`src/rtl/c_slice_serializer.sv`:
```
// ============================================================================
//  Module  : c_slice_serializer
//  Brief   : Captures the 36 live bits of the C result bus and emits them as
//            nine 4-bit slice nibbles with a running XOR checksum and word count.
//  Revision: 1.0
// ============================================================================
`default_nettype none

module c_slice_serializer #(
    parameter int DW     = 41,
    parameter int NSLICE = 9,
    parameter int CNTW   = 16
) (
    input  logic            clk,
    input  logic            rst_n,
    input  logic            in_valid,
    output logic            in_ready,
    input  logic [DW-1:0]   in_data,
    output logic            out_valid,
    input  logic            out_ready,
    output logic [3:0]      out_nibble,
    output logic [3:0]      out_idx,
    output logic            out_last,
    output logic [3:0]      out_chk,
    output logic [CNTW-1:0] word_cnt
);

    localparam int         C_HW   = 4 * NSLICE;
    localparam logic [3:0] C_LAST = 4'(NSLICE - 1);

    typedef enum logic [0:0] {
        ST_IDLE  = 1'b0,
        ST_SHIFT = 1'b1
    } state_t;

    state_t            state_q, state_d;
    logic [C_HW-1:0]   hold_q,  hold_d;
    logic [3:0]        idx_q,   idx_d;
    logic [3:0]        chk_q,   chk_d;
    logic [CNTW-1:0]   cnt_q,   cnt_d;

    logic [3:0]        w_slice [NSLICE];
    logic              w_beat;
    logic              w_at_last;

    // Upper C-bus bits carry no slice data; only reduced here so they are consumed.
    logic              unused_hi_bits;
    assign unused_hi_bits = ^in_data[DW-1:C_HW];

    generate
        for (genvar k = 0; k < NSLICE; k++) begin : g_slice
            assign w_slice[k] = hold_q[4*k +: 4];
        end
    endgenerate

    assign w_at_last  = (idx_q == C_LAST);
    assign out_valid  = (state_q == ST_SHIFT);
    assign out_nibble = w_slice[idx_q];
    assign out_idx    = idx_q;
    assign out_last   = out_valid && w_at_last;
    assign out_chk    = chk_q ^ out_nibble;
    assign word_cnt   = cnt_q;
    assign w_beat     = out_valid && out_ready;
    assign in_ready   = (state_q == ST_IDLE) || (w_beat && out_last);

    always_comb begin
        state_d = state_q;
        hold_d  = hold_q;
        idx_d   = idx_q;
        chk_d   = chk_q;
        cnt_d   = cnt_q;
        unique case (state_q)
            ST_IDLE: begin
                if (in_valid) begin
                    hold_d  = in_data[C_HW-1:0];
                    idx_d   = 4'd0;
                    chk_d   = 4'd0;
                    state_d = ST_SHIFT;
                end
            end
            ST_SHIFT: begin
                if (w_beat) begin
                    if (!w_at_last) begin
                        idx_d = idx_q + 4'd1;
                        chk_d = chk_q ^ out_nibble;
                    end else begin
                        cnt_d = cnt_q + CNTW'(1);
                        idx_d = 4'd0;
                        // Back-to-back load keeps the output stream gap-free.
                        if (in_valid) begin
                            hold_d = in_data[C_HW-1:0];
                            chk_d  = 4'd0;
                        end else begin
                            state_d = ST_IDLE;
                        end
                    end
                end
            end
            default: state_d = ST_IDLE;
        endcase
    end

    always_ff @(posedge clk or negedge rst_n) begin
        if (!rst_n) begin
            state_q <= ST_IDLE;
            hold_q  <= '0;
            idx_q   <= 4'd0;
            chk_q   <= 4'd0;
            cnt_q   <= '0;
        end else begin
            state_q <= state_d;
            hold_q  <= hold_d;
            idx_q   <= idx_d;
            chk_q   <= chk_d;
            cnt_q   <= cnt_d;
        end
    end

endmodule

`default_nettype wire

```
`config.mk`:
```
export PLATFORM = asap7
export DESIGN_NAME = c_slice_serializer
export DESIGN_NICKNAME = d
export VERILOG_FILES = /design/src/rtl/c_slice_serializer.sv
export SDC_FILE = /design/constraint.sdc
export NUM_CORES = 1
export LEC_CHECK = 0
export ABC_AREA = 1
export BUFFER_PORTS_ARGS = -buffer_cell BUFx4_ASAP7_75t_R
export CAP_MARGIN = 20
export CORE_UTILIZATION = 58
export CORNER = BC
export CTS_BUF_LIST = BUFx8_ASAP7_75t_R
export DETAILED_ROUTE_END_ITERATION = 8
export PLACE_DENSITY = 0.84
export REMOVE_ABC_BUFFERS = 1
export SLEW_MARGIN = 25
export SYNTH_ARGS = -nofsm -noshare
export SYNTH_HDL_FRONTEND = slang
export SYNTH_SLANG_ARGS = --single-unit
```
`constraint.sdc`:
```
# times in ps, capacitances in fF
create_clock -name clk -period 280 [get_ports clk]
set_clock_uncertainty 15 [all_clocks]
set_input_delay 14 -clock clk [delete_from_list [all_inputs] [get_ports clk]]
set_output_delay 14 -clock clk [all_outputs]
set_load 0.5 [all_outputs]
```
### After elaboration in Yosys (flattened, before gate mapping)

Index checks and enable logic that the tools add are counted.

* word-level logic and storage cells: 41
* input bits: 45
* output and inout bits: 31
* register bits after elaboration: 61

* $lt $le $gt $ge: 1
* bitwise logic cells: 3
* $add $sub $neg: 2
* eq/ne operators: 4
* multiplexer cells: 19
* reductions and logical operators: 7

Operators with widths (count)
* 2-to-1 mux 36 bit: 3
* one-hot mux 36 bit (2 select lines): 1
* 2-to-1 mux 4 bit: 8
* adder 16 x 1 -> 16 bit (second input constant): 1
* binary-select mux 4 bit (select 4 bit): 1
* one-hot mux 4 bit (2 select lines): 2
* >= comparator 5 bit (second input constant): 1
* inverter 4 -> 5 bit: 1
* adder 4 x 1 -> 4 bit (second input constant): 1
* equality test 4 bit (second input constant): 1
* inequality test 2 x 1 -> 1 bit (second input constant): 2
* AND reduction 2 bit: 2
* bitwise XOR 4 bit: 1
* logical AND 1 bit: 3
* 2-to-1 mux 1 bit: 3
* AND reduction 3 bit: 1
* inequality test 2 bit (second input constant): 1
* one-hot mux 1 bit (2 select lines): 1
* logical OR 1 bit: 1
* inverter 1 bit: 1

### Longest topological paths before layout

Gate-level depths: netlist (run 1).

* word-level depth: 8
* gate-level depth with buffers: 9

### Least setup slack after synthesis (run 1)

OpenSTA, ideal clock, no wires.

* kind: reg-to-reg
* start point: reg idx_q[3] (netlist: out_idx[3])
* end point: reg hold_q[0]
* data required time: 250.4 ps
* data arrival time: 174.3 ps
* setup slack: 76.1 ps
* library setup time: 14.6 ps
* path buffers: 1
* cell stages (with the launch flop): 8
* clock period less this slack: 203.9 ps
* path through: DFFASRHQNx1 > INVx4 > AND3x4 > AO21x2 > NAND2x2 > BUFx6f > NAND2x1 > OA21x2

* longest elaborated chain between the ends: 3

Ends and longest elaborated chain
* start, declared: line 38 `logic [3:0] idx_q, idx_d;`
* start signal, assigned: line 113 `idx_q <= idx_d;`
* equality test 4 bit: line 56 `assign w_at_last = (idx_q == C_LAST);`
* inequality test 2 x 1 -> 1 bit (no line)
* AND reduction 2 bit (no line)
* end signal, assigned: line 112 `hold_q <= hold_d;`
* end, declared: line 37 `logic [C_HW-1:0] hold_q, hold_d;`

No other way between the ends.
A chain may end at the register's enable or synchronous reset.

### Worst setup path after layout (run 1)

* start point: reg idx_q[1] (netlist: out_idx[1])
* end point: out out_chk[3]

* longest elaborated chain between the ends: 5

Ends and longest elaborated chain
* inverter 4 -> 5 bit (not written as such): line 58 `assign out_nibble = w_slice[idx_q];`
* binary-select mux 4 bit (select 4 bit): line 58
* 2-to-1 mux 4 bit (not written as such) (2 in a row): line 58
* bitwise XOR 4 bit: line 61 `assign out_chk = chk_q ^ out_nibble;`
* end, declared: line 24 `output logic [3:0] out_chk,`

No other way between the ends. The select of a mux whose other input is x is not followed.

==> summary.md, run 1 <==
| Metric | Value |
|---|---|
| Lkg Pwr | `37.6 nW` |
| Setup crit end kind | `output pin` |
| Starting Density | `59.8%` |
| Fin worst setup slack | `5.05 ps` |
| DRT Wirelength | `1.08 mm` |
| Dpl ws | `34.5 ps` |
| Antenna diode count | `0` |
| Layout Area Growth over Synthesis | `37.6%` |
| Fin crit period | `275 ps` |
| Core box area | `86.3 µm²` |
| Share of layout cells above drive strength 1 | `42.1%` |
| Worst skew pair latency | `39 ps` |
| Combinational share of power | `53.2%` |
| Top Ports | `76` |
| CP Cell Sequence | `BUFx3 -> INVx2 -> BUFx4f -> AOI21x1 -> AOI21x1 -> OAI21x1 -> AOI21x1 -> XOR2x2 -> INVx1 -> BUFx4` |
| Clock root buffer | `BUFx8` |
| Pre-antenna DRT Iters | `4` |
| Die Width | `11.4 µm` |
| FF-to-FF End | `hold_q[6]` |
| Seq/Total Area, Yosys | `44.8%` |
| Crit Path Category | `flop to output pin` |
| H-tree levels | `3` |
| GP Congestion | `0.563` |
| Fillers | `393` |
| Final period utilization | `98.2%` |
| Vias in the first global route | `3849` |
| Row count | `34` |
| Type of origin of the critical path | `flop` |
| Final setup vio count | `0` |
| Mapped Area | `51.6 µm²` |
| Routed WL per cell | `1.66 µm` |
| Total track usage | `10.5%` |
| Seq cells post-synth | `61` |
| Dpl hpwl | `717 µm` |
| Switching share of power | `36.3%` |
| Clk slew on worst S/H paths | `11 ps` |
| Power per cell area | `30100 nW/µm²` |
| Endpoints failing hold | `0` |
| CP max-delay cell | `DFFASRHQNx1` |
| Placed inst area | `62.4 µm²` |
| Fin cells | `652` |
| Detailed Route Iter0 Violations | `48` |
| Setup crit end | `out_chk[3]` |
| Max FO, Critical Path | `8` |
| DRC | `0` |
| Most common cell in the netlist | `DFFASRHQNx1` |
| Largest net degree at the start of global routing | `54` |
| Peak VDD IR | `10.0 mV` |
| Critical R2R Launch | `out_idx[0]` |
| Worst-margin pin slew | `190 ps` |
| Power share of the clock group | `14.7%` |
| Syn. warnings | `1` |
| CTS tree | `built` |
| Reg2reg path depth | `6` |
| Outcome | `finished, final reports clean` |
| CP peak stage delay | `43 ps` |
| Top_reg_cell synth | `DFFASRHQNx1` |
| Max transition margin | `40.7%` |
| Yosys top cell area share | `44.8%` |
| Finished Cell Area | `71.0 µm²` |
| Top cell by count, worst path | `AOI21x1` |
| Placed Instances | `552` |
| Die area | `131 µm²` |
| Count of nets after finishing | `625` |
| Vias | `4059` |
| Seq pwr share | `32.1%` |
| Detail Route Antenna Nets | `0` |
| Netlist cell types | `28` |
| Top delay family on crit path | `buffers and inverters` |
| First-pass GRT wire length | `1.82 mm` |
| R2r setup slk | `22 ps` |
| Sw Pwr | `774 µW` |
| Die height | `11.4 µm` |
| Count of pins over their slew limit | `0` |
| Most common library cells after synthesis | `DFFASRHQNx1, NAND2x1, INVx1` |
| Synthesized area per cell | `0.142 µm²` |
| Largest area contributor in the netlist | `DFFASRHQNx1` |
| Hold Crit Class | `primary input to flop` |
| Max-Cap Viols | `0` |
| Post-detailed-route via-to-cell ratio | `6.23` |
| Internal | `1.36 mW` |
| CP bufs+invs | `5` |
| CTS Buffer Depth | `2` |
| Final global-route overflow total | `0` |
| Fin Setup TNS | `0 ps` |
| Synth Instances | `363` |
| Final core utilization | `82.3%` |
| Synth async-reset ratio | `100%` |
| Worst Path Arrival | `246 ps` |
| CTS sink count | `61` |
| CTS Buf Count | `9` |
| Top cells by area, synth | `DFFASRHQNx1, NAND2x1, AOI21x1` |
| CP startpoint | `out_idx[1]` |
| Worst Path Required | `251 ps` |
| Max Freq | `3640 MHz` |
| Buffers on Ports | `70` |
| Cell count along the critical path | `10` |
==> layout make-up <==
class / instances / area, µm² / area share, %
clock buffer: 12 / 2.10 / 2.96
multi-input combinational: 234 / 24.3 / 34.2
tie: 61 / 2.67 / 3.76
tap: 68 / 1.98 / 2.79
timing repair buffer: 164 / 14.4 / 20.3
clock inverter: 3 / 0.146 / 0.205
sequential: 61 / 23.1 / 32.6
inverter: 49 / 2.29 / 3.23
==> sequential cells by signal (all words and copies together) (netlist names) <==
name	flops
hold_q	36
word_cnt	16
chk_q	4
out_idx	4
out_valid	1
==> timing repair <==
| item | CTS | global route |
|---|---|---|
| resized for setup | 3 | 2 |
| endpoints found under the hold margin | 100 | 0 |
| endpoints found under the setup margin | 4 | 4 |
| hold buffers | 84 | 0 |
| setup buffers | 0 | 1 |
==> metal layers <==
layer | GRT usage, % | wire, µm
M7 | 0 | 0
M6 | 0 | 0
M5 | 3.82 | 45
M4 | 2.49 | 86
M3 | 20.8 | 539
M2 | 24.4 | 409
==> worst min-delay path: stages <==
cell,delay [ps]
BUFx2,10
BUFx4,17
BUFx2,13
OA21x2,16
==> logic make-up (layout without fill, tap and decap cells) <==
| family | Yosys count | in the layout | share of synthesized area [%] |
|---|---|---|---|
| simple gates | 104 | 104 | 18.5 |
| flops | 61 | 61 | 44.8 |
| other cells | 1 | 61 | 0.0848 |
| compound gates | 113 | 113 | 23.2 |
| buf+inv | 67 | 228 | 8.06 |
| xor+xnor | 17 | 17 | 5.29 |
==> through the flow <==
step / power (mW) / hold slack (ps)
after global routing: 2.20 / 2.58
after CTS: 2.12 / 2.37
after floorplan: 1.46 / -17.9
after global placement: 1.77 / 20.7
final: 2.14 / 2.73
after detailed placement: 1.78 / 20.8
==> worst min-delay path by stage <==
stage	to	from	cells past startpoint
after floorplan	chk_q[0]	rst_n	0
after global placement	hold_q[7]	in_data[7]	2
after detailed placement	hold_q[21]	in_data[21]	2
after CTS	hold_q[6]	in_data[6]	4
after global routing	hold_q[2]	in_data[2]	4
final	hold_q[2]	in_data[2]	4
==> power groups by stage <==
stage / Clock (mW) / Combinational (mW) / Sequential [mW]
after floorplan: 0 / 0.737 / 0.719
after global placement: 0 / 1.08 / 0.687
after detailed placement: 0 / 1.09 / 0.690
after CTS: 0.313 / 1.13 / 0.684
after global routing: 0.322 / 1.19 / 0.696
final: 0.314 / 1.14 / 0.686
==> placed cells by master (no fill, tap or decap), drive strengths merged <==
cell type,instances
BUF,176
DFFASRHQN,61
TIEHI,61
INV,52
NAND2,50
OA21,34
AOI21,30
AO21,25
OAI21,22
NOR2,22
AND3,18
XOR2,17
AND2,6
AND4,4
OR4,3
AO32,1
OA211,1
NAND3,1
No activity file was read; power rests on OpenSTA's default activity.
==> run 2, diff against run 1 <==
- CAP_MARGIN: 20 -> 10
- PLACE_DENSITY: 0.84 -> default
- PLACE_DENSITY_LB_ADDON: default -> 0.25
==> run 2 against run 1 <==
  * First-iteration DRC count up 23%
  * Critical path depth unchanged
  * Maximum frequency up 2.8%
  * Clock power down 6.4%
  * Sequential power about the same
  * Sequential cell count unchanged
  * Critical endpoint is now out_chk[2]
  * Largest power group unchanged
  * Critical path type unchanged
  * Die area unchanged
  * Cell area down 0.16%
  * Register-to-register slack about the same
==> summary.md, run 2 (synthesized netlist as in run 1, its figures left out) <==
| Metric | Value |
|---|---|
| Share of layout cells above drive strength 1 | `42.2% (+0.099 points)` |
| Fin cells | `653 (+0.15%)` |
| Largest net degree at the start of global routing | `62 (+15%)` |
| First-pass GRT wire length | `1.80 mm (-0.99%)` |
| Outcome | `finished, final reports clean` |
| Worst hold path cell count | `4 (unchanged)` |
| Endpoints failing hold | `0 (unchanged)` |
| Worst Path Arrival | `238 ps (-8 ps)` |
| Dpl hpwl | `716 µm (about the same)` |
| GP Congestion | `0.561 (-0.27%)` |
| Grt M2 use | `23.5% (-0.93 points)` |
| Count of nets after finishing | `625 (unchanged)` |
| Power share of the clock group | `13.9% (-0.8 points)` |
| GR Layer Usage M3 | `21.8% (+0.92 points)` |
| Hold WS | `2.13 ps (-0.599 ps)` |
| Max reg flops | `36 (unchanged)` |
| Buffers on Ports | `70 (unchanged)` |
| Worst Path Required | `251 ps (about the same)` |
| RSZ-0062 raised after global routing | `false` |
| Power per cell area | `29900 nW/µm² (-0.49%)` |
| Combinational share of power | `53.8% (+0.6 points)` |
| DRT Wirelength | `1.08 mm (-0.37%)` |
| Final period utilization | `95.5% (-2.7 points)` |
| Post-detailed-route via-to-cell ratio | `6.15 (-1.2%)` |
| Vias in the first global route | `3883 (+0.88%)` |
| Final setup vio count | `0 (unchanged)` |
| Vias | `4017 (-1.0%)` |
| Hold Crit Class | `primary input to flop` |
| Peak VDD IR | `9.40 mV (-6.0%)` |
| Top Ports | `76 (unchanged)` |
| Routed WL per cell | `1.65 µm (-0.52%)` |
| Worst skew pair latency | `40 ps (about the same)` |
| Gr busiest metal | `M2` |
| Die Width | `11.4 µm (unchanged)` |
| CTS sink count | `61 (unchanged)` |
| Placed Instances | `552 (unchanged)` |
| Reg2reg path depth | `7 (+1)` |
| Layout Area Growth over Synthesis | `37.3%` |
| H-tree levels | `3 (unchanged)` |
| Most frequent cells in the layout | `BUFx2, BUFx4, DFFASRHQNx1, TIEHIx1, NAND2x1` |
| CTS tree | `built` |
| Detail Route Antenna Nets | `0 (unchanged)` |
| Finished Cell Area | `70.8 µm² (-0.16%)` |
| Crit Path Category | `flop to output pin` |
| Fin crit period | `267 ps (-7.52 ps)` |
| Count of pins over their slew limit | `0 (unchanged)` |
| Die height | `11.4 µm (unchanged)` |
| DRC | `0 (unchanged)` |
| Total track usage | `10.4% (-0.088 points)` |
| Detailed Route Iter0 Violations | `59 (+23%)` |
| Largest Register | `hold_q` |
| Type of origin of the critical path | `flop` |
| Max Freq | `3740 MHz (+2.8%)` |
| Antenna diode count | `0 (unchanged)` |
| Die area | `131 µm² (unchanged)` |
| Pre-antenna DRT Iters | `4 (unchanged)` |
| Worst-margin pin slew | `210 ps (+20.6 ps)` |
| Fillers | `396 (+0.76%)` |
| Switching share of power | `36.8% (+0.51 points)` |
| Final global-route overflow total | `0 (unchanged)` |
| Seq pwr share | `32.4% (+0.3 points)` |
| Row count | `34 (unchanged)` |
| Clk slew on worst S/H paths | `12 ps (about the same)` |
| Placed inst area | `62.4 µm² (unchanged)` |
| Setup crit end kind | `output pin` |
| Grt M4 use | `2.16% (-0.33 points)` |
| Core box area | `86.3 µm² (unchanged)` |
| CTS Buffer Depth | `2 (unchanged)` |
| Most common cell after layout, fill and taps aside | `BUFx2` |
| Internal | `1.34 mW (-1.4%)` |
| Clock root buffer | `BUFx8` |
| Max-Cap Viols | `0 (unchanged)` |
| Max transition margin | `34.3% (-6.4 points)` |
| Lkg Pwr | `37.5 nW (-0.29%)` |
| Starting Density | `59.8% (unchanged)` |
| CTS Buf Count | `9 (unchanged)` |
| Sw Pwr | `780 µW (+0.73%)` |
| Max FO, Critical Path | `10 (+2)` |
==> run 2: changes by cell type in the layout (fill, tap and decap cells not counted) <==
cell,delta
INVx2,+3
BUFx2,-2
BUFx3,+2
BUFx8,-2
BUFx4f,-1
BUFx6f,+1
==> run 2: final timing paths <==
| path | end | from | slack [ps] |
|---|---|---|---|
| setup / recovery | out_chk[2] | out_idx[1] | 13 |
| hold / removal | hold_q[4] | in_data[4] | 2 |
| setup reg to reg | hold_q[6] | out_idx[3] | 22 |
| hold reg to reg | chk_q[0] | chk_q[0] | 32 |
| max in group asynchronous | hold_q[31] | rst_n | 179 |
| min in group asynchronous | hold_q[7] | rst_n | 24 |
==> run 2: area by class of cell <==
type / instances / area [µm²] / area share, %
Multi-Input combinational cell: 234 / 24.3 / 34.3
Sequential cell: 61 / 23.1 / 32.6
Timing Repair Buffer: 164 / 14.4 / 20.4
Tie cell: 61 / 2.67 / 3.77
Inverter: 49 / 2.26 / 3.19
Tap cell: 68 / 1.98 / 2.80
Clock buffer: 10 / 1.75 / 2.47
Clock inverter: 6 / 0.350 / 0.494
==> run 2: power by group through the flow <==
stage / Clock (mW) / Sequential (mW) / Combinational, mW
global route: 0.304 / 0.696 / 1.19
floorplan: 0 / 0.719 / 0.737
global placement: 0 / 0.688 / 1.08
detailed placement: 0 / 0.690 / 1.09
finish: 0.294 / 0.686 / 1.14
CTS: 0.295 / 0.685 / 1.12
==> run 2: worst max-delay path: stages, from the launching register on <==
cell,delay [ps]
DFFASRHQNx1,45
BUFx6f,18
INVx1,9
BUFx4f,21
AOI21x1,10
AOI21x1,14
OAI21x1,13
AOI21x1,13
XOR2x2,29
INVx1,6
BUFx4,17
==> run 2: layer usage <==
layer | share of wire, % | wire length (µm) | up-vias
M4 | 8.6 | 93 | 55
M7 | 0 | 0 | -
M2 | 35 | 378 | 2131
M1 | - | - | 1546
M5 | 4.2 | 45 | 0
M3 | 52 | 559 | 285
M6 | 0 | 0 | 0
==> run 2: metrics by stage <==
step	total power, mW	utilization [%]	TNS, ps	setup WS (ps)
3_3_place_gp	1.77	72.3	0	32.5
2_1_floorplan	1.46	-	-2933	-75.5
5_1_grt	2.19	82.1	0	5.24
4_1_cts	2.10	81.7	0	1.21
6_report	2.12	82.1	0	12.6
3_5_place_dp	1.78	72.3	0	27.8
==> run 2: what timing repair did <==
item | 4_1_cts | 5_1_grt
hold endpoints to repair | 100 | 0
setup endpoints to repair | 3 | 4
resized for setup | 1 | 4
setup buffers | 0 | 3
hold buffers | 82 | 0
==> run 3, diff against run 2 <==
- RECOVER_POWER: default -> 100
==> run 3 against run 2 <==
  * Count of clock-buffer cells in the layout unchanged
  * Die area unchanged
  * Power down 0.14%
  * Register-to-register slack worse by 10 ps
  * Largest cell class unchanged
  * Cell area down 0.29%
  * Critical path depth down 3
  * Setup slack worse by 0.67 ps
  * Sequential share of layout area up 0.094 points
  * Sequential power about the same
==> summary.md, run 3 (synthesized netlist as in run 1, its figures left out) <==
| Metric | Value |
|---|---|
| Outcome | `finished, final reports clean` |
| RSZ-0062 raised after global routing | `false` |
| Vias | `4018 (+0.025%)` |
| Row count | `34 (unchanged)` |
| Reg2reg path depth | `7 (unchanged)` |
| Worst Path Arrival | `280 ps (+41 ps)` |
| HP Start | `in_data[4]` |
| Buffers on Ports | `70 (unchanged)` |
| Detail Route Antenna Nets | `0 (unchanged)` |
| Die height | `11.4 µm (unchanged)` |
| Max-Cap Viols | `0 (unchanged)` |
| Die area | `131 µm² (unchanged)` |
| Count of nets after finishing | `625 (unchanged)` |
| Total track usage | `10.4% (unchanged)` |
| Die Width | `11.4 µm (unchanged)` |
| Most frequent cells in the layout | `BUFx2, BUFx4, DFFASRHQNx1, TIEHIx1, NAND2x1` |
| Clk slew on worst S/H paths | `12 ps (about the same)` |
| Worst-margin pin slew | `203 ps (-7.39 ps)` |
| Final setup vio count | `0 (unchanged)` |
| CTS sink count | `61 (unchanged)` |
| R2r setup slk | `12 ps (-10 ps)` |
| Area of the multi-input gates | `24.1 µm² (-0.72%)` |
| Final period utilization | `95.8% (+0.24 points)` |
| Final Total Pwr | `2.12 mW (-0.14%)` |
| Crit Path Category | `flop to flop` |
| Dpl ws | `27.8 ps (unchanged)` |
| Sequential Area | `23.1 µm² (unchanged)` |
| Power per cell area | `30000 nW/µm² (+0.14%)` |
| Lkg Pwr | `37.2 nW (-0.65%)` |
| First-pass GRT wire length | `1.80 mm (unchanged)` |
| Share of layout cells above drive strength 1 | `41.9% (-0.34 points)` |
| Post-detailed-route via-to-cell ratio | `6.15 (about the same)` |
| Worst Path Required | `292 ps (+41 ps)` |
| Max Freq | `3730 MHz (-0.25%)` |
| Clock root buffer | `BUFx8` |
| Vias in the first global route | `3883 (unchanged)` |
| Fin crit period | `268 ps (+0.671 ps)` |
| GP Congestion | `0.561 (unchanged)` |
| Starting Density | `59.8% (unchanged)` |
| Peak VDD IR | `9.41 mV (about the same)` |
| Type of origin of the critical path | `flop` |
| Setup crit end kind | `flop` |
| Hold Crit Class | `primary input to flop` |
| Max FO, Critical Path | `22 (+12)` |
| DRT Wirelength | `1.08 mm (unchanged)` |
| Fin worst setup slack | `11.9 ps (-0.671 ps)` |
| DRC | `0 (unchanged)` |
| CTS Buf Count | `9 (unchanged)` |
| Top Ports | `76 (unchanged)` |
| FF-to-FF End | `hold_q[6]` |
| CTS tree | `built` |
| Endpoints failing hold | `0 (unchanged)` |
| Worst skew pair latency | `40 ps (about the same)` |
| H-tree levels | `3 (unchanged)` |
| Count of pins over their slew limit | `0 (unchanged)` |
| Dpl hpwl | `716 µm (unchanged)` |
| Routed WL per cell | `1.65 µm (unchanged)` |
| Final global-route overflow total | `0 (unchanged)` |
| Worst hold path cell count | `4 (unchanged)` |
| Layout Area Growth over Synthesis | `36.9%` |
| Core box area | `86.3 µm² (unchanged)` |
| CTS Buffer Depth | `2 (unchanged)` |
| Most common cell after layout, fill and taps aside | `BUFx2` |
| Max reg flops | `36 (unchanged)` |
| Fillers | `400 (+1.0%)` |
| Critical R2R Launch | `out_idx[3]` |
| Antenna diode count | `0 (unchanged)` |
| Largest Register | `hold_q` |
| Max transition margin | `36.6% (+2.3 points)` |
| Largest net degree at the start of global routing | `62 (unchanged)` |
| Pre-antenna DRT Iters | `4 (unchanged)` |
| Worst Hold Path EP | `hold_q[4]` |
| Detailed Route Iter0 Violations | `57 (-3.4%)` |
## run 3: area by class of cell
class	count	share of cell area (%)
Timing Repair Buffer	164	20.4
Tap cell	68	2.81
Clock inverter	6	0.495
Tie cell	61	3.78
Clock buffer	10	2.48
Inverter	49	3.18
Multi-Input combinational cell	234	34.1
Sequential cell	61	32.7
## run 3: how the worst max path moves through the flow
stage | start | endpoint | slack [ps] | cells after the start
detailed placement | out_idx[3] | hold_q[20] | 28 | 7
CTS | out_idx[1] | out_chk[2] | 1 | 10
global route | out_idx[3] | hold_q[6] | 4 | 7
finish | out_idx[3] | hold_q[6] | 12 | 7
floorplan | out_idx[0] | hold_q[0] | -76 | 5
global placement | out_idx[3] | hold_q[6] | 33 | 7
## run 3: report_power, final
part | switching [mW] | internal [mW] | total, mW
combinational | 0.513 | 0.624 | 1.14
clock | 0.128 | 0.168 | 0.295
sequential | 0.140 | 0.546 | 0.686
## run 3: routing by layer
layer | vias to the layer above | global-route usage [%] | routed length, µm
M7 | - | 0 | 0
M6 | 0 | 0 | 0
M5 | 0 | 3.45 | 47
M4 | 55 | 2.16 | 94
M3 | 276 | 21.8 | 555
M2 | 2141 | 23.5 | 379
M1 | 1546 | - | -
## run 3: stage by stage
| stage | hold slack (ps) | cells | TNS [ps] | util [%] | instance area (µm²) |
|---|---|---|---|---|---|
| 3_5_place_dp | 20.8 | 552 | 0 | 72.3 | 62.4 |
| 5_1_grt | 1.82 | 653 | 0 | 81.9 | 70.6 |
| 2_1_floorplan | -17.9 | 405 | -2933 | - | 52.3 |
| 4_1_cts | 1.92 | 650 | 0 | 81.7 | 70.5 |
| 3_3_place_gp | 20.7 | 552 | 0 | 72.3 | 62.4 |
| 6_report | 2.15 | 653 | 0 | 81.9 | 70.6 |
## run 3: timing repair
action | 4_1_cts | 5_1_grt
endpoints found under the hold margin | 100 | 0
gates resized for setup | 1 | 4
endpoints found under the setup margin | 3 | 4
pin swaps | 0 | 0
hold buffers | 82 | 0
setup buffers | 0 | 3
## run 3: worst max-delay path, cell delays in order, from the launching register on
cell and delay [ps]:
DFFASRHQNx1 55, INVx4 16, AND3x1 33, AO21x2 34, NAND2x2 32, BUFx6f 30
NAND2x1 13, OA21x2 17
